$ cat src/rtl/mem_arb_pkg.sv
// mem_arb_pkg: shared types for the two-client memory arbiter.
//   state_t  - arbiter FSM states
//   OP_RD/WR - request opcode encodings
package mem_arb_pkg;
  typedef enum logic [1:0] {
    IDLE  = 2'd0,
    ISSUE = 2'd1,
    RD    = 2'd2,
    WR    = 2'd3
  } state_t;

  localparam logic OP_RD = 1'b0;
  localparam logic OP_WR = 1'b1;
endpackage

$ cat src/rtl/mem_arb_rr.sv
// mem_arb_rr: combinational 2-way round-robin picker.
//   req - per-client request bits
//   ptr - client that has priority this round
//   win - one-hot winner (0 when nobody requests)
module mem_arb_rr (
  input  logic [1:0] req,
  input  logic       ptr,
  output logic [1:0] win
);
  always_comb begin
    win = 2'b00;
    if (ptr == 1'b0) win = req[0] ? 2'b01 : (req[1] ? 2'b10 : 2'b00);
    else             win = req[1] ? 2'b10 : (req[0] ? 2'b01 : 2'b00);
  end
endmodule

$ cat src/rtl/mem_arb.sv
// mem_arb: arbitrates two burst clients onto one memory port.
//   clock/reset        - rising-edge clock, synchronous active-low reset
//   cN_req_*           - client request channel (valid/ready, opcode, len, addr)
//   cN_wr_*            - client write-beat channel
//   cN_rd_*            - client read-beat channel
//   mem_req_*/mem_wr_* - request and write beats toward memory
//   mem_rd_*           - read beats from memory
//   busy/grant         - transaction in progress / one-hot owner
// Only request fields and the beat counter are registered; beat data is muxed
// straight through to/from the owner.
module mem_arb
  import mem_arb_pkg::*;
#(
  parameter int MEM_LEN_BITS  = 8,
  parameter int MEM_ADDR_BITS = 32,
  parameter int MEM_DATA_BITS = 64
) (
  input  logic                     clock,
  input  logic                     reset,
  input  logic                     c0_req_valid,
  input  logic                     c0_req_opcode,
  input  logic [MEM_LEN_BITS-1:0]  c0_req_len,
  input  logic [MEM_ADDR_BITS-1:0] c0_req_addr,
  output logic                     c0_req_ready,
  input  logic                     c0_wr_valid,
  input  logic [MEM_DATA_BITS-1:0] c0_wr_bits,
  output logic                     c0_wr_ready,
  output logic                     c0_rd_valid,
  output logic [MEM_DATA_BITS-1:0] c0_rd_bits,
  input  logic                     c0_rd_ready,
  input  logic                     c1_req_valid,
  input  logic                     c1_req_opcode,
  input  logic [MEM_LEN_BITS-1:0]  c1_req_len,
  input  logic [MEM_ADDR_BITS-1:0] c1_req_addr,
  output logic                     c1_req_ready,
  input  logic                     c1_wr_valid,
  input  logic [MEM_DATA_BITS-1:0] c1_wr_bits,
  output logic                     c1_wr_ready,
  output logic                     c1_rd_valid,
  output logic [MEM_DATA_BITS-1:0] c1_rd_bits,
  input  logic                     c1_rd_ready,
  output logic                     mem_req_valid,
  output logic                     mem_req_opcode,
  output logic [MEM_LEN_BITS-1:0]  mem_req_len,
  output logic [MEM_ADDR_BITS-1:0] mem_req_addr,
  output logic                     mem_wr_valid,
  output logic [MEM_DATA_BITS-1:0] mem_wr_bits,
  output logic                     mem_rd_ready,
  input  logic                     mem_rd_valid,
  input  logic [MEM_DATA_BITS-1:0] mem_rd_bits,
  output logic                     busy,
  output logic [1:0]               grant
);
  state_t                   state;
  logic [1:0]               gnt;
  logic                     ptr;
  logic                     op_q;
  logic [MEM_LEN_BITS-1:0]  len_q;
  logic [MEM_LEN_BITS-1:0]  cnt;
  logic [MEM_ADDR_BITS-1:0] addr_q;
  logic [1:0]               win;
  logic                     own_rd_ready;
  logic                     own_wr_valid;
  logic                     beat;

  mem_arb_rr u_rr (
    .req ({c1_req_valid, c0_req_valid}),
    .ptr (ptr),
    .win (win)
  );

  assign own_rd_ready = gnt[1] ? c1_rd_ready : c0_rd_ready;
  assign own_wr_valid = gnt[1] ? c1_wr_valid : c0_wr_valid;
  // Write beats need no ready from memory: the owner's valid alone counts.
  assign beat = ((state == RD) && mem_rd_valid && own_rd_ready) ||
                ((state == WR) && own_wr_valid);

  // Outputs are forced low while reset is held so a mid-burst reset cannot
  // leak a beat during the reset cycle itself.
  always_comb begin
    c0_req_ready   = 1'b0;
    c1_req_ready   = 1'b0;
    c0_wr_ready    = 1'b0;
    c1_wr_ready    = 1'b0;
    c0_rd_valid    = 1'b0;
    c1_rd_valid    = 1'b0;
    c0_rd_bits     = '0;
    c1_rd_bits     = '0;
    mem_req_valid  = 1'b0;
    mem_req_opcode = 1'b0;
    mem_req_len    = '0;
    mem_req_addr   = '0;
    mem_wr_valid   = 1'b0;
    mem_wr_bits    = '0;
    mem_rd_ready   = 1'b0;
    busy           = 1'b0;
    grant          = 2'b00;
    if (reset) begin
      busy  = (state != IDLE);
      grant = gnt;
      case (state)
        IDLE: begin
          c0_req_ready = win[0];
          c1_req_ready = win[1];
        end
        ISSUE: begin
          mem_req_valid  = 1'b1;
          mem_req_opcode = op_q;
          mem_req_len    = len_q;
          mem_req_addr   = addr_q;
        end
        RD: begin
          mem_rd_ready = own_rd_ready;
          c0_rd_valid  = gnt[0] && mem_rd_valid;
          c1_rd_valid  = gnt[1] && mem_rd_valid;
          c0_rd_bits   = gnt[0] ? mem_rd_bits : '0;
          c1_rd_bits   = gnt[1] ? mem_rd_bits : '0;
        end
        WR: begin
          c0_wr_ready  = gnt[0];
          c1_wr_ready  = gnt[1];
          mem_wr_valid = own_wr_valid;
          mem_wr_bits  = gnt[1] ? c1_wr_bits : c0_wr_bits;
        end
        default: ;
      endcase
    end
  end

  always_ff @(posedge clock) begin
    if (!reset) begin
      state  <= IDLE;
      gnt    <= 2'b00;
      ptr    <= 1'b0;
      cnt    <= '0;
      op_q   <= OP_RD;
      len_q  <= '0;
      addr_q <= '0;
    end else begin
      case (state)
        IDLE: if (|win) begin
          gnt    <= win;
          op_q   <= win[1] ? c1_req_opcode : c0_req_opcode;
          len_q  <= win[1] ? c1_req_len    : c0_req_len;
          addr_q <= win[1] ? c1_req_addr   : c0_req_addr;
          state  <= ISSUE;
        end
        ISSUE: begin
          cnt   <= '0;
          state <= (op_q == OP_WR) ? WR : RD;
        end
        RD, WR: if (beat) begin
          if (cnt == len_q) begin
            // Priority passes to whichever client did not just finish.
            ptr   <= gnt[0];
            gnt   <= 2'b00;
            state <= IDLE;
          end else begin
            cnt <= cnt + 1'b1;
          end
        end
        default: state <= IDLE;
      endcase
    end
  end
endmodule

$ cat config.mk
export PLATFORM = asap7
export DESIGN_NAME = mem_arb
export DESIGN_NICKNAME = d
export VERILOG_FILES = /design/src/rtl/mem_arb_pkg.sv /design/src/rtl/mem_arb_rr.sv /design/src/rtl/mem_arb.sv
export SDC_FILE = /design/constraint.sdc
export NUM_CORES = 1
export LEC_CHECK = 0
export ABC_CLOCK_PERIOD_IN_PS = 370
export BUFFER_PORTS_ARGS = -buffer_cell BUFx4_ASAP7_75t_R
export CAP_MARGIN = 5
export CORE_MARGIN = 3
export CORE_UTILIZATION = 45
export CORNER = TC
export CTS_CLUSTER_DIAMETER = 30
export CTS_CLUSTER_SIZE = 16
export DETAILED_ROUTE_END_ITERATION = 12
export PLACE_DENSITY = 0.89
export SYNTH_ARGS = -nofsm -noshare
export SYNTH_HDL_FRONTEND = slang
export SYNTH_SLANG_ARGS = --single-unit
export TNS_END_PERCENT = 1
$ cat constraint.sdc
# times in ps, capacitances in fF
create_clock -name clock -period 370 [get_ports clock]
set_input_delay 55.5 -clock clock [delete_from_list [all_inputs] [get_ports clock]]
set_output_delay 55.5 -clock clock [all_outputs]
set_load 0.5 [all_outputs]
==> summary.md, run 1 <==
| Metric | Value |
|---|---|
| R2R cell count | `6` |
| Vias in the first global route | `8415` |
| Layout cell share with drive strength beyond 1 | `0.637` |
| Die area | `378 um^2` |
| P_sw | `0.222 mW` |
| Largest cells by area after synthesis | `AND2x2, DFFHQNx1, AND3x1, AO21x1, BUFx2` |
| Row Count | `48` |
| Gate power share | `0.480` |
| Clk pin slew, worst setup/hold paths | `31 ps` |
| Critical path arrival | `305 ps` |
| Total global-route track usage | `0.143` |
| Measured slew at the worst slew-check pin | `136 ps` |
| Synth cell count leaders | `AND2x2, AND3x1, AO21x1, BUFx2, DFFHQNx1` |
| Leak pwr | `162 nW` |
| Bufs and invs on worst path | `4` |
| RePlAce Congestion | `0.633` |
| Total CTS buffers | `5` |
| Register bit total from synthesis | `54` |
| Post-Route WL | `4780 um` |
| Total power | `0.704 mW` |
| DRC | `0` |
| WL M2 | `1190 um` |
| H-tree Lvls | `2` |
| Clk pwr share | `0.193` |
| Max-cap violations | `0` |
| Initial Utilization | `0.468` |
| Hold Crit Start | `c0_req_addr[2]` |
| FMAX | `2770 MHz` |
| Status | `finished clean` |
| # IOs | `528` |
| Remaining antenna violation count | `0` |
| CTS tree | `built` |
| Hold Path Sink | `addr_q[2]$_SDFFE_PN0P_` |
| R2R Path Start | `gnt[1]$_SDFFE_PN0P_` |
| RSZ-0062 raised after global routing | `true` |
| CP Launch Point | `state[1]$_SDFFE_PN0P_` |
| Setup Viol. Count Final | `0` |
| Area grow syn2layout | `66.5%` |
| Die Wd | `19.4 um` |
| Global-route wire length before repair | `6350 um` |
| Port bufs | `527` |
| VDD IR-drop max | `0.00235 V` |
| Initial DRC Count | `312` |
| WS Path Type | `reg2out` |
| Synth Cell Area | `81.2 um^2` |
| Worst R2R Setup Slack | `40 ps` |
| Fillers | `1018` |
| Fin Hold WS | `48.1 ps` |
| Power Dens Cells | `5210 nW/um^2` |
| Die Ht | `19.4 um` |
| Clock root buffer | `BUFx4` |
| Worst Skew | `4.53 ps` |
| Ys flop type | `DFFHQNx1` |
| DP HPWL | `4210 um` |
| Yosys warnings | `1` |
| Seq pwr share | `0.328` |
| Max Slew Vio Count | `0` |
| Vias | `9440` |
| CP max-delay cell | `DFFHQNx1` |
| DR pass1 iterations | `4` |
| Sequential share of the synthesized area | `0.194` |
| CP required | `315 ps` |
| Startpoint Class | `flip-flop` |
| Largest delay share family, worst path | `buffers and inverters` |
| Via density | `7.02` |
| Cell with the most instances after synthesis | `AND2x2` |
| CP peak stage delay | `60 ps` |
| M3 Wirelength | `1880 um` |
| Nets | `1532` |
| Crit-path cells | `INVx1, BUFx3, OR3x1, BUFx8, NOR2x1, BUFx4` |
| HP Class | `in2reg` |
| Crit path max fanout | `42` |
| Yosys top cell area share | `0.204` |
| Slew Limit Headroom | `0.576` |
| GRT overflow | `0` |
| Hold Vio Cnt, Final | `0` |
| Syn_area_per_cell | `0.104 um^2` |
| Distinct cells, synth | `29` |
| M4 WL post-DR | `1210 um` |
| Post-Syn Nets | `1062` |
| Antenna fix cells | `0` |
| FF-to-FF End | `cnt[5]$_SDFFE_PN0P_` |
| Hold path depth | `3` |
| Asr flop ratio synth | `0` |
| CTS Buffer Depth | `2` |
| Routed WL per cell | `3.55 um` |
| Post-synth top area cell | `AND2x2` |
| Mapped Cells | `779` |
| Largest net degree at the start of global routing | `91` |
| Crit path time final | `361 ps` |
| Sw Ratio | `0.315` |
| Core area | `174 um^2` |
| CTS sink count | `54` |
| Worst Setup End Kind | `primary output` |
| Int Pwr | `0.482 mW` |
| Clock Latency Late Sink | `61 ps` |
| Fin crit share | `0.975` |
| Cts-stage hold buffer count | `0` |
-- layer usage --
| layer | GRT usage | vias up | share of wire |
|---|---|---|---|
| M1 | - | 3587 | - |
| M2 | 0.208 | 4560 | 0.25 |
| M3 | 0.248 | 985 | 0.39 |
| M4 | 0.186 | 296 | 0.25 |
| M5 | 0.0781 | 8 | 0.10 |
| M6 | 0 | 4 | 0 |
| M7 | 0 | - | 0 |
-- per-stage QoR --
step	util	setup TNS, ps	area, um^2	std cells	setup WS, ps
after floorplan	-	0	81.2	779	102
final	0.779	0	135	1345	9.27
after global placement	0.770	0	134	1338	54.3
after detailed placement	0.770	0	134	1338	51.0
after global routing	0.779	-0.787	135	1345	-0.787
after CTS	0.778	0	135	1345	4.12
-- cell families (layout without fill, tap and decap cells) --
group | count (synthesis) | in the layout | share of synthesized area
XOR/XNOR | 8 | 8 | 0.0169
buffers and inverters | 99 | 569 | 0.0868
AND/OR/NAND/NOR | 440 | 440 | 0.479
flip-flops | 54 | 54 | 0.194
AO/OA/AOI/OAI | 178 | 178 | 0.223
-- flip-flops by register name, summed over array words and instances (netlist names) --
name and cells:
addr_q 32, cnt 8, gnt 2, len_q 8, op_q 1, ptr 1, state 2
-- area by class of cell --
cell class | instances | area [um^2] | share of cell area
tap | 96 | 2.80 | 0.0207
timing repair buffer | 546 | 56.1 | 0.415
inverter | 16 | 0.714 | 0.00529
clock buffer | 7 | 1.39 | 0.0102
multi-input combinational | 626 | 58.4 | 0.432
sequential | 54 | 15.8 | 0.117
-- placed cells by master, fill, tap and decap left out, types with 9 or more instances in the layout --
cell type / n
AND2x2: 189
AND3x1: 140
AO21x1: 113
AOI211x1: 9
BUFx3: 10
BUFx4: 532
DFFHQNx1: 53
INVx1: 15
NAND2x1: 42
NOR2x1: 43
OA211x2: 42
OR3x1: 9
-- power groups by stage --
stage	Combinational (mW)	Clock, mW	Sequential [mW]
5_1_grt	0.352	0.141	0.232
6_report	0.338	0.136	0.231
4_1_cts	0.337	0.136	0.231
3_3_place_gp	0.333	0	0.238
3_5_place_dp	0.336	0	0.238
2_1_floorplan	0.217	0	0.236
-- what timing repair did --
item,4_1_cts,5_1_grt
endpoints found under the setup margin,0,119
setup buffers,0,0
resized for setup,0,5
-- worst max path at each step --
stage	end	cells after the start	slack, ps
6_report	mem_req_addr[25]	6	9
5_1_grt	c0_rd_bits[45]	4	-0.8
4_1_cts	c0_rd_bits[45]	4	4
3_5_place_dp	cnt[5]$_SDFFE_PN0P_	6	51
3_3_place_gp	cnt[5]$_SDFFE_PN0P_	6	54
2_1_floorplan	mem_req_addr[0]	6	102
-- worst reg2reg max path, stage by stage (launching register included) --
cell      delay [ps]
DFFHQNx2          68
INVx2             12
BUFx6f            36
AO21x1            66
NAND3x1           70
AO221x1           43
OA211x2           27
Power figures use the tool's default switching activity.
==> run 2: changes to the inputs <==
Settings changed: BUFFER_PORTS_ARGS -buffer_cell BUFx4_ASAP7_75t_R to -buffer_cell BUFx2_ASAP7_75t_R.
==> run 2 against run 1 <==
Against the previous run: first-iteration DRC count grew 32%; critical path type unchanged; clock power shrank 30%; cell area shrank 12%; sequential power is essentially flat; combinational power shrank 12%.
==> summary.md, run 2 (synthesis results as in run 1) <==
| Metric | Value |
|---|---|
| Worst Skew | `4.82 ps (+0.289 ps)` |
| Area grow syn2layout | `47.0%` |
| Port bufs | `527 (unchanged)` |
| CP required | `315 ps (about the same)` |
| Vias in the first global route | `8177 (-2.8%)` |
| Die area | `378 um^2 (unchanged)` |
| Largest net degree at the start of global routing | `109 (+20%)` |
| Clk pin slew, worst setup/hold paths | `36 ps (+4 ps)` |
| VDD IR-drop max | `0.00228 V (-3.2%)` |
| Sw Ratio | `0.370 (+0.0542)` |
| RePlAce Congestion | `0.633 (about the same)` |
| Setup Viol. Count Final | `0 (unchanged)` |
| Max reg flops | `32 (unchanged)` |
| Status | `finished clean` |
| WS Path Type | `reg2out` |
| HP Class | `in2reg` |
| Routed WL per cell | `3.36 um (-5.4%)` |
| Global-route wire length before repair | `6040 um (-4.9%)` |
| Fin cells | `1345 (unchanged)` |
| Crit path time final | `360 ps (-0.652 ps)` |
| Antenna fix cells | `0 (unchanged)` |
| Cts-stage hold buffer count | `0 (unchanged)` |
| GRT overflow | `0 (unchanged)` |
| Measured slew at the worst slew-check pin | `156 ps (+20.1 ps)` |
| Total negative slack | `0 ps (unchanged)` |
| Fin Hold WS | `37.0 ps (-11.1 ps)` |
| Slew Limit Headroom | `0.513 (-0.0628)` |
| Commonest non-fill, non-tap cells in the layout | `BUFx2, AND2x2, AND3x1` |
| Post-Route WL | `4520 um (-5.4%)` |
| # IOs | `528 (unchanged)` |
| Clock Latency Late Sink | `63 ps (+2 ps)` |
| Biggest regs | `addr_q: 32 flops, cnt: 8 flops, len_q: 8 flops` |
| Int Pwr | `0.395 mW (-18%)` |
| Max-cap violations | `0 (unchanged)` |
| P_sw | `0.232 mW (+4.3%)` |
| CTS sink count | `54 (unchanged)` |
| Die Wd | `19.4 um (unchanged)` |
| Placed Instances | `1337 (-0.075%)` |
| Largest Register | `addr_q` |
| Total global-route track usage | `0.135 (-0.00865)` |
| Seq pwr share | `0.372 (+0.044)` |
| Row Count | `48 (unchanged)` |
| Die Ht | `19.4 um (unchanged)` |
| Postcts setup bufs | `0 (unchanged)` |
| Hold Vio Cnt, Final | `0 (unchanged)` |
| Cts repair resizes | `0 (unchanged)` |
| Core area | `174 um^2 (unchanged)` |
| DP HPWL | `3940 um (-6.5%)` |
| Startpoint Class | `flip-flop` |
| Nets | `1531 (-0.065%)` |
| Via density | `6.98 (-0.60%)` |
| Layout cell share with drive strength beyond 1 | `0.637 (unchanged)` |
| Initial Utilization | `0.468 (unchanged)` |
| Worst Setup End Kind | `primary output` |
| CTS tree | `built` |
| Total CTS buffers | `5 (unchanged)` |
| Critical path arrival | `305 ps (about the same)` |
| Leak pwr | `123 nW (-24%)` |
| Initial DRC Count | `412 (+32%)` |
| Fin crit share | `0.973 (-0.00176)` |
| H-tree Lvls | `2 (unchanged)` |
| DR pass1 iterations | `5 (+1)` |
| RSZ-0062 raised after global routing | `false` |
| Vias | `9383 (-0.60%)` |
| Max Slew Vio Count | `0 (unchanged)` |
| Crit path max fanout | `42 (unchanged)` |
| FMAX | `2780 MHz (+0.18%)` |
| Clock root buffer | `BUFx4` |
| Most common cell after layout, fill and taps aside | `BUFx2` |
| Remaining antenna violation count | `0 (unchanged)` |
| CTS Buffer Depth | `2 (unchanged)` |
| Power Dens Cells | `5250 nW/um^2 (+0.81%)` |
| DRC | `0 (unchanged)` |
| Gate power share | `0.475 (-0.005)` |
| Clk pwr share | `0.153 (-0.040)` |
-- run 2: cell types whose count changed in the layout (fill, tap and decap cells not counted) --
cell | previous run | this run
BUFx2 | 0 | 527
BUFx4 | 532 | 5
BUFx6f | 6 | 9
BUFx24 | 2 | 0
BUFx3 | 10 | 8
INVx6 | 0 | 2
BUFx10 | 2 | 1
BUFx8 | 1 | 0
CKINVDCx5p33 | 0 | 1
-- run 2: stage by stage --
| step | util | setup WS, ps | area (um^2) | total power, mW |
|---|---|---|---|---|
| 2_1_floorplan | - | 102 | 81.2 | 0.453 |
| 3_3_place_gp | 0.682 | 51.7 | 118 | 0.533 |
| 3_5_place_dp | 0.682 | 46.2 | 118 | 0.536 |
| 4_1_cts | 0.688 | 17.2 | 119 | 0.626 |
| 5_1_grt | 0.688 | 1.88 | 119 | 0.647 |
| 6_report | 0.688 | 9.92 | 119 | 0.627 |
-- run 2: final cells by class --
class,instances,area [um^2]
Multi-Input combinational cell,626,58.4
Fill cell,968,54.2
Timing Repair Buffer,545,40.6
Sequential cell,54,15.8
Tap cell,96,2.80
Inverter,16,0.714
Clock inverter,3,0.554
Clock buffer,5,0.510
-- run 2: worst paths after layout --
check	start	endpoint	slack, ps	cells past startpoint
max	state[1]$_SDFFE_PN0P_	mem_req_addr[16]	10	6
min	c0_req_addr[2]	addr_q[2]$_SDFFE_PN0P_	37	3
max reg2reg	gnt[1]$_SDFFE_PN0P_	cnt[5]$_SDFFE_PN0P_	29	6
min reg2reg	addr_q[1]$_SDFFE_PN0P_	addr_q[1]$_SDFFE_PN0P_	86	2
-- run 2: metal layers --
| metal | vias to the layer above | track usage | routed length, um |
|---|---|---|---|
| M7 | - | 0 | 0 |
| M6 | 6 | 0 | 0 |
| M5 | 8 | 0.0844 | 519 |
| M4 | 293 | 0.158 | 1070 |
| M3 | 977 | 0.226 | 1750 |
| M2 | 4511 | 0.208 | 1180 |
| M1 | 3588 | - | - |
-- run 2: power by group through the flow --
stage	registers, mW	logic [mW]	clock network, mW
finish	0.233	0.298	0.0958
global route	0.234	0.311	0.101
CTS	0.233	0.297	0.0961
detailed placement	0.240	0.296	0
global placement	0.241	0.292	0
floorplan	0.236	0.217	0
-- run 2: critical path: stages (launching register included) --
cell      delay [ps]
DFFHQNx1          61
INVx1             14
BUFx3             29
OR3x1             35
BUFx6f            37
NOR2x1            21
BUFx2             23
